--- src/rtl/logic_op_sequencer_if.sv ---
// Switch/button side and logic-unit side signals of the operand/opcode sequencer.
// The master side is the board plus logic unit; the slave side is the sequencer.
interface logic_op_sequencer_if #(
   parameter int WIDTH = 2,
   parameter int CNT_W = 4
);
   logic [WIDTH-1:0] din;
   logic             load;
   logic             clr;
   logic [WIDTH-1:0] a_out;
   logic [WIDTH-1:0] b_out;
   logic [1:0]       op_out;
   logic [WIDTH-1:0] f_in;
   logic [WIDTH-1:0] result;
   logic             result_valid;
   logic [2:0]       state_out;
   logic [CNT_W-1:0] op_count;

   modport master (
      output din, load, clr, f_in,
      input  a_out, b_out, op_out, result, result_valid, state_out, op_count
   );

   modport slave (
      input  din, load, clr, f_in,
      output a_out, b_out, op_out, result, result_valid, state_out, op_count
   );
endinterface

--- src/rtl/logic_op_sequencer.sv ---
// Loads A, B and opcode from a shared switch bus on successive button presses,
// holds them on the logic unit for one execute cycle, then registers its result.
module logic_op_sequencer #(
   parameter int WIDTH = 2,
   parameter int CNT_W = 4
) (
   input  logic                  clk,
   input  logic                  rst_n,
   logic_op_sequencer_if.slave   bus
);

   typedef enum logic [2:0] {
      S_A    = 3'd0,
      S_B    = 3'd1,
      S_OP   = 3'd2,
      S_EXEC = 3'd3,
      S_DONE = 3'd4
   } state_e;

   state_e           state_q, state_d;
   logic [2:0]       sync_q;
   logic             ld_pulse;
   logic [WIDTH-1:0] a_q, a_d;
   logic [WIDTH-1:0] b_q, b_d;
   logic [1:0]       op_q, op_d;
   logic [WIDTH-1:0] result_q, result_d;
   logic             valid_q, valid_d;
   logic [CNT_W-1:0] count_q, count_d;

   // Button is asynchronous: two flops resolve metastability, the third gives
   // the previous level so a held button produces a single rising-edge pulse.
   always_ff @(posedge clk or negedge rst_n) begin
      if (!rst_n) begin
         sync_q <= 3'b000;
      end else begin
         sync_q <= {sync_q[1:0], bus.load};
      end
   end

   assign ld_pulse = sync_q[1] & ~sync_q[2];

   always_ff @(posedge clk or negedge rst_n) begin
      if (!rst_n) begin
         state_q  <= S_A;
         a_q      <= '0;
         b_q      <= '0;
         op_q     <= '0;
         result_q <= '0;
         valid_q  <= 1'b0;
         count_q  <= '0;
      end else begin
         state_q  <= state_d;
         a_q      <= a_d;
         b_q      <= b_d;
         op_q     <= op_d;
         result_q <= result_d;
         valid_q  <= valid_d;
         count_q  <= count_d;
      end
   end

   always_comb begin
      state_d  = state_q;
      a_d      = a_q;
      b_d      = b_q;
      op_d     = op_q;
      result_d = result_q;
      valid_d  = valid_q;
      count_d  = count_q;

      // Clear wins over any press landing on the same edge.
      if (bus.clr) begin
         state_d  = S_A;
         a_d      = '0;
         b_d      = '0;
         op_d     = '0;
         result_d = '0;
         valid_d  = 1'b0;
         count_d  = '0;
      end else begin
         case (state_q)
            S_A: begin
               if (ld_pulse) begin
                  a_d     = bus.din;
                  valid_d = 1'b0;
                  state_d = S_B;
               end
            end
            S_B: begin
               if (ld_pulse) begin
                  b_d     = bus.din;
                  state_d = S_OP;
               end
            end
            S_OP: begin
               if (ld_pulse) begin
                  op_d    = bus.din[1:0];
                  state_d = S_EXEC;
               end
            end
            S_EXEC: begin
               // Operands have been stable a full cycle, so f_in has settled.
               result_d = bus.f_in;
               valid_d  = 1'b1;
               count_d  = count_q + CNT_W'(1);
               state_d  = S_DONE;
            end
            S_DONE: begin
               if (ld_pulse) begin
                  state_d = S_A;
               end
            end
            default: begin
               state_d = S_A;
            end
         endcase
      end
   end

   assign bus.a_out        = a_q;
   assign bus.b_out        = b_q;
   assign bus.op_out       = op_q;
   assign bus.result       = result_q;
   assign bus.result_valid = valid_q;
   assign bus.state_out    = state_q;
   assign bus.op_count     = count_q;

endmodule

--- src/flat_wrapper.sv ---
// flat-port wrapper written by rule: the top's interface ports become plain ports
module logic_op_sequencer_flat 
#(
   parameter int WIDTH = 2,
   parameter int CNT_W = 4
)
  (clk, rst_n, bus_din, bus_load, bus_clr, bus_f_in, bus_a_out, bus_b_out, bus_op_out, bus_result, bus_result_valid, bus_state_out, bus_op_count);
  logic_op_sequencer_if #(.WIDTH(WIDTH), .CNT_W(CNT_W)) bus_i ();
  input  logic clk;
  input  logic rst_n;
  input wire logic [$bits(bus_i.din)-1:0] bus_din;
  input wire logic [$bits(bus_i.load)-1:0] bus_load;
  input wire logic [$bits(bus_i.clr)-1:0] bus_clr;
  input wire logic [$bits(bus_i.f_in)-1:0] bus_f_in;
  output wire logic [$bits(bus_i.a_out)-1:0] bus_a_out;
  output wire logic [$bits(bus_i.b_out)-1:0] bus_b_out;
  output wire logic [$bits(bus_i.op_out)-1:0] bus_op_out;
  output wire logic [$bits(bus_i.result)-1:0] bus_result;
  output wire logic [$bits(bus_i.result_valid)-1:0] bus_result_valid;
  output wire logic [$bits(bus_i.state_out)-1:0] bus_state_out;
  output wire logic [$bits(bus_i.op_count)-1:0] bus_op_count;
  assign bus_i.din = bus_din;
  assign bus_i.load = bus_load;
  assign bus_i.clr = bus_clr;
  assign bus_i.f_in = bus_f_in;
  assign bus_a_out = bus_i.a_out;
  assign bus_b_out = bus_i.b_out;
  assign bus_op_out = bus_i.op_out;
  assign bus_result = bus_i.result;
  assign bus_result_valid = bus_i.result_valid;
  assign bus_state_out = bus_i.state_out;
  assign bus_op_count = bus_i.op_count;
  logic_op_sequencer #(.WIDTH(WIDTH), .CNT_W(CNT_W)) u_core (.clk(clk), .rst_n(rst_n), .bus(bus_i));
endmodule
--- config.mk ---
export PLATFORM = ihp-sg13g2
export DESIGN_NAME = logic_op_sequencer_flat
export DESIGN_NICKNAME = d
export VERILOG_FILES = /design/src/rtl/logic_op_sequencer_if.sv /design/src/rtl/logic_op_sequencer.sv /design/src/flat_wrapper.sv
export SDC_FILE = /design/constraint.sdc
export NUM_CORES = 1
export LEC_CHECK = 0
export ABC_AREA = 0
export BUFFER_PORTS_ARGS = -buffer_cell sg13g2_buf_2
export CORE_AREA = 20 20 94 97
export CTS_CLUSTER_DIAMETER = 60
export DETAILED_ROUTE_END_ITERATION = 10
export DIE_AREA = 0 0 114 117
export PLACE_DENSITY = 0.59
export SLEW_MARGIN = 10
export SYNTH_ARGS = -nofsm -noshare
export SYNTH_HDL_FRONTEND = slang
export SYNTH_SLANG_ARGS = --single-unit
--- constraint.sdc ---
create_clock -name clk -period 1.6 [get_ports clk]
set_input_delay 0.32 -clock clk [delete_from_list [all_inputs] [get_ports clk]]
set_output_delay 0.32 -clock clk [all_outputs]
set_load 0.02 [all_outputs]
==> results.toml, run 1 <==
[pwr]
p_sw_uw = 141
p_leak_uw = 0.219
p_seq_frac = 0.703
p_per_area_nw_per_um2 = 502
total_power_uw = 936
swShare = 0.150
p_int_uw = 795
pwr-share-clk = 0.239
p_comb_frac = 0.058
vdd_drop_max_uv = 3170

[timing]
min_period_ns = 1.06
rsz0062_at_grt = "false"
worst_pin_slew_ns = 0.364
slew_headroom = 0.855
tns_ns = 0
drv_fanout = 0
slew_violations = 0
timing.final.crit_share = 0.665
hold_viol = 0
fin_skew_ns = 0.000762
setup_viol = 0
fmax_mhz = 939

[place]
place.port_buffers = 23
placed_area_um2 = 1790
dp_hpwl_um = 2130
gp_congestion = 0.512

[final_layout]
area_growth_pct = 18.2
n_fill_cell = 353
layout-drive-gt1-share = 0.311
final_nets = 115
insertedDiodeCount = 0
postLayoutCellArea_um2 = 1870

[synthesis]
synth-xor-area-share = 0.00920
yosys_warnings = 1
syn_inst = 75
ys_seq_area_frac = 0.590
synth_common_cells = "19 x dfrbpq_1, 14 x nor2b_1, 11 x mux2_1"
syn_area_um2 = 1580
synth.avg_cell_area_um2 = 21.0
synth_comb_area_leader = "simple AND/OR/NAND/NOR gates"
synth_seq_cells = 19
synth_compound_area_frac = 0.0379
synth.net_count = 83
post-synth-top-count-cell = "dfrbpq_1"
synth_top_area_frac = 0.590
synth_area_leaders = "dfrbpq_1 59%, mux2_1 13%, nor2b_1 8.0%"
muxShareOfSynthArea = 0.126
synth_cell_types = 20
synthFlopType = "dfrbpq_1"
synthSimpleGateAreaFrac = 0.203
synth_top_cell_by_area = "dfrbpq_1"

[floorplanning]
initial_core_util = 0.299
coreArea_um2 = 5270
rows = 19
die_x_um = 114
io_pins = 24
taps = 0
die_area_um2 = 13300
fp.dieH_um = 117

[global_route]
grt_overflow_total = 0
grt_pass1_wl_um = 4200
first_global_vias = 684
grt_use_total = 0.0306
grt_max_degree = 9
grt_antenna_before_repair = 0

[route]
wl_metal4_um = 17
first_iter_violations = 16
wl_metal2_um = 1420
wirelength_um = 2780
drc = 0
via_per_inst = 5.59
firstDrtPassIters = 3
via_count = 593
avgRoutedWirePerCell_um = 26.2
wl_metal3_um = 1340
ant_nets = 0

[critical_path]
startpoint_type = "flop"
worst_ep_arrival_time_ns = 1.13
critPathTopFamily = "simple AND/OR/NAND/NOR gates"
path_class = "reg2reg"
critPathMaxStageDelay_ns = 0.36
cp_max_fo = 7
required_ns = 1.66
crit_slowest_cell = "nand3b_1"
worst-path-buf-inv = 1
worstSetupEndpointType = "flop"
path_cells = "nand3b_1 > buf_1 > xnor2_1 > nor2_1"

[clock_network]
cts_buffers = 5
cts.sinks = 19
clk_pin_slew_worst_paths_ns = 0.04
cts_setup_buffers = 0
post_cts_resize_count = 0
cts_max_level = 2
clockBufferDepth = 2
cts_tree = "built"
ctsHoldBuffers = 0
cts-root-buf = "buf_4"
clk_latency_ns = 0.19

[hold_path]
hold_class = "reg2reg"

[status]
status = "complete, no violations"

[job]
drv_cap = 0
per-layer routing:
metal   vias to the layer above  global-route usage  part of all wire
Metal1                      329                   -                 -
Metal2                      259              0.0683              0.51
Metal3                        5              0.0552              0.48
Metal4                        0                   0            0.0061
Metal5                        -                   0                 0
registers in the layout (all words and copies together) (netlist names):
signal                   cells
u_core.bus.result_valid      1
u_core.bus.op_count          4
u_core.bus.b_out             2
u_core.bus.a_out             2
u_core.bus.op_out            2
u_core.sync_q                3
u_core.bus.state_out         3
u_core.bus.result            2
power groups by stage:
stage                     sequential, µW  combinational [µW]  clock, µW
after floorplan                      670                27.5          0
after global placement               665                54.3          0
after detailed placement             666                54.6          0
after CTS                            658                55.1        231
after global routing                 659                59.0        244
final                                658                54.3        224
per-stage QoR:
step	setup slack (ns)	util	hold WS (ns)	instances
after floorplan	0.734	-	0.184	75
after global placement	0.613	0.339	0.184	100
after detailed placement	0.540	0.339	0.184	100
after CTS	0.533	0.354	0.195	106
after global routing	0.463	0.354	0.206	106
final	0.536	0.354	0.195	106
cells by family after synthesis:
group                  count (synthesis)
AND/OR/NAND/NOR                       32
flip-flops                            19
multiplexers                          11
AO/OA/AOI/OAI                          6
buffers and inverters                  6
XOR/XNOR                               1
cells in the final DEF (no fill, tap or decap):
cell	count
buf_1	5
buf_2	23
dfrbpq_1	19
nand2b_1	2
a221oi_1	1
nand3b_1	1
xnor2_1	1
nor3_1	1
nor2b_1	14
o21ai_1	3
or3_1	1
nand3_1	1
a21oi_1	2
nor3_2	4
and2_1	1
nand2_1	1
nor2_1	5
mux2_1	11
nand2b_2	1
inv_1	4
buf_4	5
final timing paths:
path | from | end | slack, ns | depth (start not counted)
max | u_core.bus.state_out[2] | u_core.bus.op_count[0] | 0.54 | 4
min | u_core.sync_q[0] | u_core.sync_q[1] | 0.20 | 0
max reg2reg | u_core.bus.state_out[2] | u_core.bus.op_count[0] | 0.54 | 4
min reg2reg | u_core.sync_q[0] | u_core.sync_q[1] | 0.20 | 0
max in group asynchronous | rst_n | u_core.bus.a_out[0] | 0.94 | 2
min in group asynchronous | rst_n | u_core.bus.state_out[2] | 0.37 | 1
cell type report:
type                       instances  area [µm²]  area share
timing repair buffer              28         245       0.131
inverter                           3        16.3     0.00875
clock buffer                       5        72.6      0.0389
sequential                        19         931       0.499
clock inverter                     1        5.44     0.00292
multi-input combinational         50         595       0.319
Power figures use the tool's default switching activity.
==> inputs of run 2 (changes only) <==
--- a/config.mk
+++ b/config.mk
@@ -5,13 +5,13 @@
 export SDC_FILE = /design/constraint.sdc
 export NUM_CORES = 1
 export LEC_CHECK = 0
-export ABC_AREA = 0
+export ABC_AREA = 1
 export BUFFER_PORTS_ARGS = -buffer_cell sg13g2_buf_2
-export CORE_AREA = 20 20 94 97
+export CORE_AREA = 20 20 95 98
 export CTS_CLUSTER_DIAMETER = 60
 export DETAILED_ROUTE_END_ITERATION = 10
-export DIE_AREA = 0 0 114 117
-export PLACE_DENSITY = 0.59
+export DIE_AREA = 0 0 115 118
+export PLACE_DENSITY = 0.61
 export SLEW_MARGIN = 10
 export SYNTH_ARGS = -nofsm -noshare
 export SYNTH_HDL_FRONTEND = slang
==> constraint.sdc (replaced) <==
create_clock -name clk -period 0.9 [get_ports clk]
set_input_delay 0.18 -clock clk [delete_from_list [all_inputs] [get_ports clk]]
set_output_delay 0.18 -clock clk [all_outputs]
set_load 0.02 [all_outputs]
==> run 2 against run 1 <==
Count of clock-buffer cells in the layout is the same. Die area grew 1.7%. Hold slack lost 0.12 ns. Core utilization grew 0.63 points. First-iteration DRC count grew to 4.7 times the previous value. Cell count grew 25%. Power grew 100%. Non-clock buffer count is the same. Critical endpoint is now u_core.bus.state_out[2].
==> results.toml, run 2 <==
[timing]
timing.final.crit_share = 0.904
timing.hold.ws_ns = 0.0784
worst_pin_slew_ns = 0.151
fmax_mhz = 1230
rsz0062_at_grt = "false"
tns_ns = 0
drv_fanout = 0
fin_skew_ns = 0.00369
min_period_ns = 0.813
timing.final.ws_setup_ns = 0.0868
hold_viol = 0
slew_violations = 0
setup_viol = 0
slew_headroom = 0.940

[synthesis]
synth_area_leaders = "dfrbpq_1 58%, nand2_1 12%, nand3_1 6.2%"
synth_top_cell_by_area = "dfrbpq_1"
syn_inst = 99
synth_common_cells = "26 x nand2_1, 19 x dfrbpq_1, 11 x nand3_1"
synthFlopType = "dfrbpq_1"
synth_cell_types = 18
ys_seq_area_frac = 0.577
synth_seq_cells = 19
syn_area_um2 = 1610
synth_top_area_frac = 0.577
yosys_warnings = 1
synth.avg_cell_area_um2 = 16.3
post-synth-top-count-cell = "nand2_1"
synth.net_count = 107

[route]
routed.top_layer = "Metal4"
wl_metal3_um = 1460
first_iter_violations = 75
via_per_inst = 5.58
ant_nets = 0
drc = 0
wl_metal4_um = 40
wl_metal2_um = 1610
firstDrtPassIters = 4
via_count = 737
avgRoutedWirePerCell_um = 23.6
wirelength_um = 3110

[floorplanning]
rows = 19
coreArea_um2 = 5340
die_x_um = 115
die_area_um2 = 13600
initial_core_util = 0.302
fp.dieH_um = 118
io_pins = 24
taps = 0

[global_route]
grt_max_degree = 9
grt_antenna_before_repair = 0
grt_use_total = 0.0341
grt_overflow_total = 0
first_global_vias = 775
grt_pass1_wl_um = 4850

[final_layout]
instances_no_fill = 132
final_cell_mix = "26 x buf_2, 25 x nand2_1, 18 x dfrbpq_1"
n_fill_cell = 364
postLayoutCellArea_um2 = 1920
largest_register_ff_count = 4
mostFrequentLayoutCell = "buf_2"
ff_latch_area_um2 = 933
final_nets = 141
multi_input_area_um2 = 588
layout-drive-gt1-share = 0.333
insertedDiodeCount = 0
area_growth_pct = 19.2

[clock_network]
cts_buffers = 5
ctsHoldBuffers = 0
cts.sinks = 19
clk_latency_ns = 0.19
clockBufferDepth = 2
clk_pin_slew_worst_paths_ns = 0.04
cts_tree = "built"
cts_setup_buffers = 0
cts-root-buf = "buf_4"
cts_max_level = 2
post_cts_resize_count = 0

[critical_path]
path_class = "reg2reg"
worstSetupEndpointType = "flop"
crit_slowest_cell = "dfrbpq_1"
critPathMaxStageDelay_ns = 0.24
cp_max_fo = 7
cp.depth = 5
path_cells = "inv_2 > nand2_2 > nand2_1 > nand3_1 > o21ai_1"
worst-path-buf-inv = 1
critPathTopFamily = "flip-flops"
rr_worst_depth = 5
startpoint_type = "flop"
required_ns = 0.95
worst_ep_arrival_time_ns = 0.86

[place]
gp_congestion = 0.471
dp_hpwl_um = 2490
dp.cells = 126
place.port_buffers = 23
placed_area_um2 = 1840
pre_cts_ws_ns = 0.0772

[pwr]
p_sw_uw = 379
vdd_drop_max_uv = 19500
p_seq_frac = 0.665
swShare = 0.200
p_leak_uw = 0.219
p_comb_frac = 0.129
p_int_uw = 1520
pwr-share-clk = 0.206
p_per_area_nw_per_um2 = 986

[hold_path]
hold_class = "in2reg"
whs_path_depth = 1

[status]
status = "complete, no violations"

[job]
drv_cap = 0
[run 2: changes by cell type after synthesis, sizes merged, moves of 3 or more]
cell and change:
nor2b -8, nand2 +29, inv +9, nand4 +3, nand3 +10, mux2 -11
[run 2: power by group through the flow]
stage	Sequential, µW	Combinational, µW	Clock [µW]
3_5_place_dp	1270	249	0
4_1_cts	1260	251	404
5_1_grt	1270	275	439
2_1_floorplan	1300	120	0
6_report	1260	245	391
3_3_place_gp	1270	247	0
[run 2: worst register-to-register path: cells and delay by family, from the launching register on]
| family | cells | stage delay (ns) |
|---|---|---|
| buffers and inverters | 1 | 0.07 |
| DFF | 1 | 0.24 |
| and+or+nand+nor | 3 | 0.24 |
| AOI/OAI and AO/OA | 1 | 0.13 |
[run 2: path summary, 6_finish.rpt]
check,start,to,slack [ns]
max in group asynchronous,rst_n,u_core.bus.result[1],0.48
max,u_core.bus.state_out[0],u_core.bus.state_out[2],0.09
min in group asynchronous,rst_n,u_core.bus.b_out[0],0.21
min,bus_load,u_core.sync_q[0],0.08
max reg2reg,u_core.bus.state_out[0],u_core.bus.state_out[2],0.09
min reg2reg,u_core.sync_q[0],u_core.sync_q[1],0.20
[run 2: per-stage QoR]
stage,util,total power (µW)
floorplan,-,1420
global placement,0.344,1510
detailed placement,0.344,1520
CTS,0.359,1910
global route,0.360,1980
finish,0.360,1900
[run 2: kinds of logic after synthesis]
| kind of cell | Yosys count | share of synthesized area |
|---|---|---|
| simple gates | 61 | 0.325 |
| compound gates | 6 | 0.0371 |
| flops | 19 | 0.577 |
| buf+inv | 13 | 0.0607 |
[run 2: area by class of cell]
class                      instances  area share
clock buffer                       5      0.0377
inverter                          12      0.0387
clock inverter                     1     0.00283
sequential                        19       0.485
multi-input combinational         67       0.306
timing repair buffer              28       0.130
[run 2: routing by layer]
layer	vias to the layer above	track usage
Metal5	-	0
Metal4	0	0
Metal3	9	0.0608
Metal1	400	-
Metal2	328	0.0768
==> inputs of run 3 (changes only) <==
--- a/config.mk
+++ b/config.mk
@@ -12,6 +12,7 @@
 export DETAILED_ROUTE_END_ITERATION = 10
 export DIE_AREA = 0 0 115 118
 export PLACE_DENSITY = 0.61
+export REMOVE_ABC_BUFFERS = 1
 export SLEW_MARGIN = 10
 export SYNTH_ARGS = -nofsm -noshare
 export SYNTH_HDL_FRONTEND = slang
==> run 3 against run 2 <==
Setup slack lost 0.010 ns. Sequential power barely moved. Via count fell by 3.1%. Clock skew grew 0.0020 ns. Core utilization rose by 0.068 points. Clock power increased by 2%. Largest power group unchanged. Power increased by 0.35%. Die area stayed put. Count of clock-buffer cells in the layout did not move. First-iteration DRC count decreased by 27%. Highest routed layer unchanged. Non-clock buffer count did not move.
==> results.toml, run 3 (synthesis results as in run 2) <==
[status]
status = "complete, no violations"

[final_layout]
largest_register_ff_count = 4
n_fill_cell = 351
layout-drive-gt1-share = 0.333
area_growth_pct = 19.5
final_cell_mix = "26 x nand2_1, 26 x buf_2, 18 x dfrbpq_1"
final_nets = 141
insertedDiodeCount = 0

[place]
place.port_buffers = 23
gp_congestion = 0.487
dp_hpwl_um = 2450

[global_route]
grt_max_degree = 9
grt_use_total = 0.0326
grt_pass1_wl_um = 4570
grt_antenna_before_repair = 0
grt_overflow_total = 0
first_global_vias = 752

[critical_path]
worst_ep_arrival_time_ns = 0.64
worstSetupEndpointType = "output pin"
startpoint_type = "flop"
cp_max_fo = 6
ff2ff_setup_slack_ns = 0.09
r2r_start = "u_core.bus.state_out[0]"
required_ns = 0.72
rr_worst_depth = 5
reg2reg_to = "u_core.bus.op_count[3]"
path_class = "reg2out"

[route]
wl_metal3_um = 1330
firstDrtPassIters = 3
wirelength_um = 3010
wl_metal4_um = 42
first_iter_violations = 55
wl_metal2_um = 1630
via_count = 714
ant_nets = 0
avgRoutedWirePerCell_um = 22.8
drc = 0
via_per_inst = 5.41

[floorplanning]
initial_core_util = 0.302
die_x_um = 115
taps = 0
coreArea_um2 = 5340
die_area_um2 = 13600
rows = 19
fp.dieH_um = 118
io_pins = 24

[hold_path]
hold_end = "u_core.sync_q[0]"
whs_path_depth = 1
hold_class = "in2reg"
worstHoldStart = "bus_load"

[timing]
timing.final.crit_share = 0.915
hold_viol = 0
slew_violations = 0
drv_fanout = 0
timing.hold.ws_ns = 0.0793
setup_viol = 0
fin_skew_ns = 0.00570
tns_ns = 0
rsz0062_at_grt = "false"
worst_pin_slew_ns = 0.145
fmax_mhz = 1210
slew_headroom = 0.942
min_period_ns = 0.823

[clock_network]
cts_buffers = 5
clk_latency_ns = 0.19
cts-root-buf = "buf_4"
clockBufferDepth = 2
cts.sinks = 19
cts_tree = "built"
cts_max_level = 2
clk_pin_slew_worst_paths_ns = 0.04

[job]
drv_cap = 0

[pwr]
p_leak_uw = 0.221
p_per_area_nw_per_um2 = 988
vdd_drop_max_uv = 6760
## run 3: cell types whose count changed in the layout (fill, tap and decap cells not counted)
cell,delta
nand2_1,+1
buf_4,+1
buf_1,-1
nand2_2,-1
## run 3: power by group
group,total [µW],switching (µW),internal (µW)
clock network,398,190,207
registers,1260,38.5,1220
logic,249,156,93.7
total,1900,384,1520
## run 3: worst max path at each step
stage	from	endpoint	slack (ns)	cells past startpoint
after floorplan	u_core.bus.state_out[0]	u_core.bus.op_count[3]	0.12	5
after global placement	u_core.bus.state_out[2]	u_core.bus.op_count[2]	0.09	5
after detailed placement	u_core.bus.state_out[2]	u_core.bus.b_out[0]	0.07	5
after CTS	u_core.bus.state_out[2]	bus_state_out[2]	0.001	2
after global routing	u_core.bus.state_out[1]	u_core.bus.state_out[0]	0.02	6
final	u_core.bus.state_out[2]	bus_state_out[2]	0.08	2
## run 3: stage by stage
stage / setup slack (ns) / util / area (µm²) / total power [µW] / instances
after detailed placement: 0.0688 / 0.343 / 1830 / 1520 / 125
after floorplan: 0.118 / - / 1590 / 1410 / 98
final: 0.0768 / 0.361 / 1930 / 1900 / 132
after CTS: 0.00129 / 0.358 / 1910 / 1910 / 131
after global placement: 0.0877 / 0.343 / 1830 / 1510 / 125
after global routing: 0.0177 / 0.361 / 1930 / 1980 / 132
## run 3: metal layers
layer / vias up / share of wire / track usage
Metal3: 5 / 0.44 / 0.0523
Metal2: 309 / 0.54 / 0.0809
Metal5: - / 0 / 0
Metal4: 0 / 0.014 / 0
Metal1: 400 / - / -
## run 3: timing repair
| item | 4_1_cts | 5_1_grt |
|---|---|---|
| setup buffers | 0 | 1 |
| endpoints found under the setup margin | 0 | 7 |
| hold buffers | 0 | 0 |
| endpoints found under the hold margin | 0 | 0 |
| resized for setup | 0 | 1 |
## run 3: cell type report
class	instances	area, µm²	area share
clock buffer	5	72.6	0.0377
multi-input combinational	67	584	0.303
timing repair buffer	28	258	0.134
sequential	19	933	0.484
inverter	12	74.4	0.0386
clock inverter	1	5.44	0.00282
## run 3: critical path, stage by stage (launching register included)
cell and delay (ns):
dfrbpq_2 0.24, buf_1 0.11, buf_2 0.11
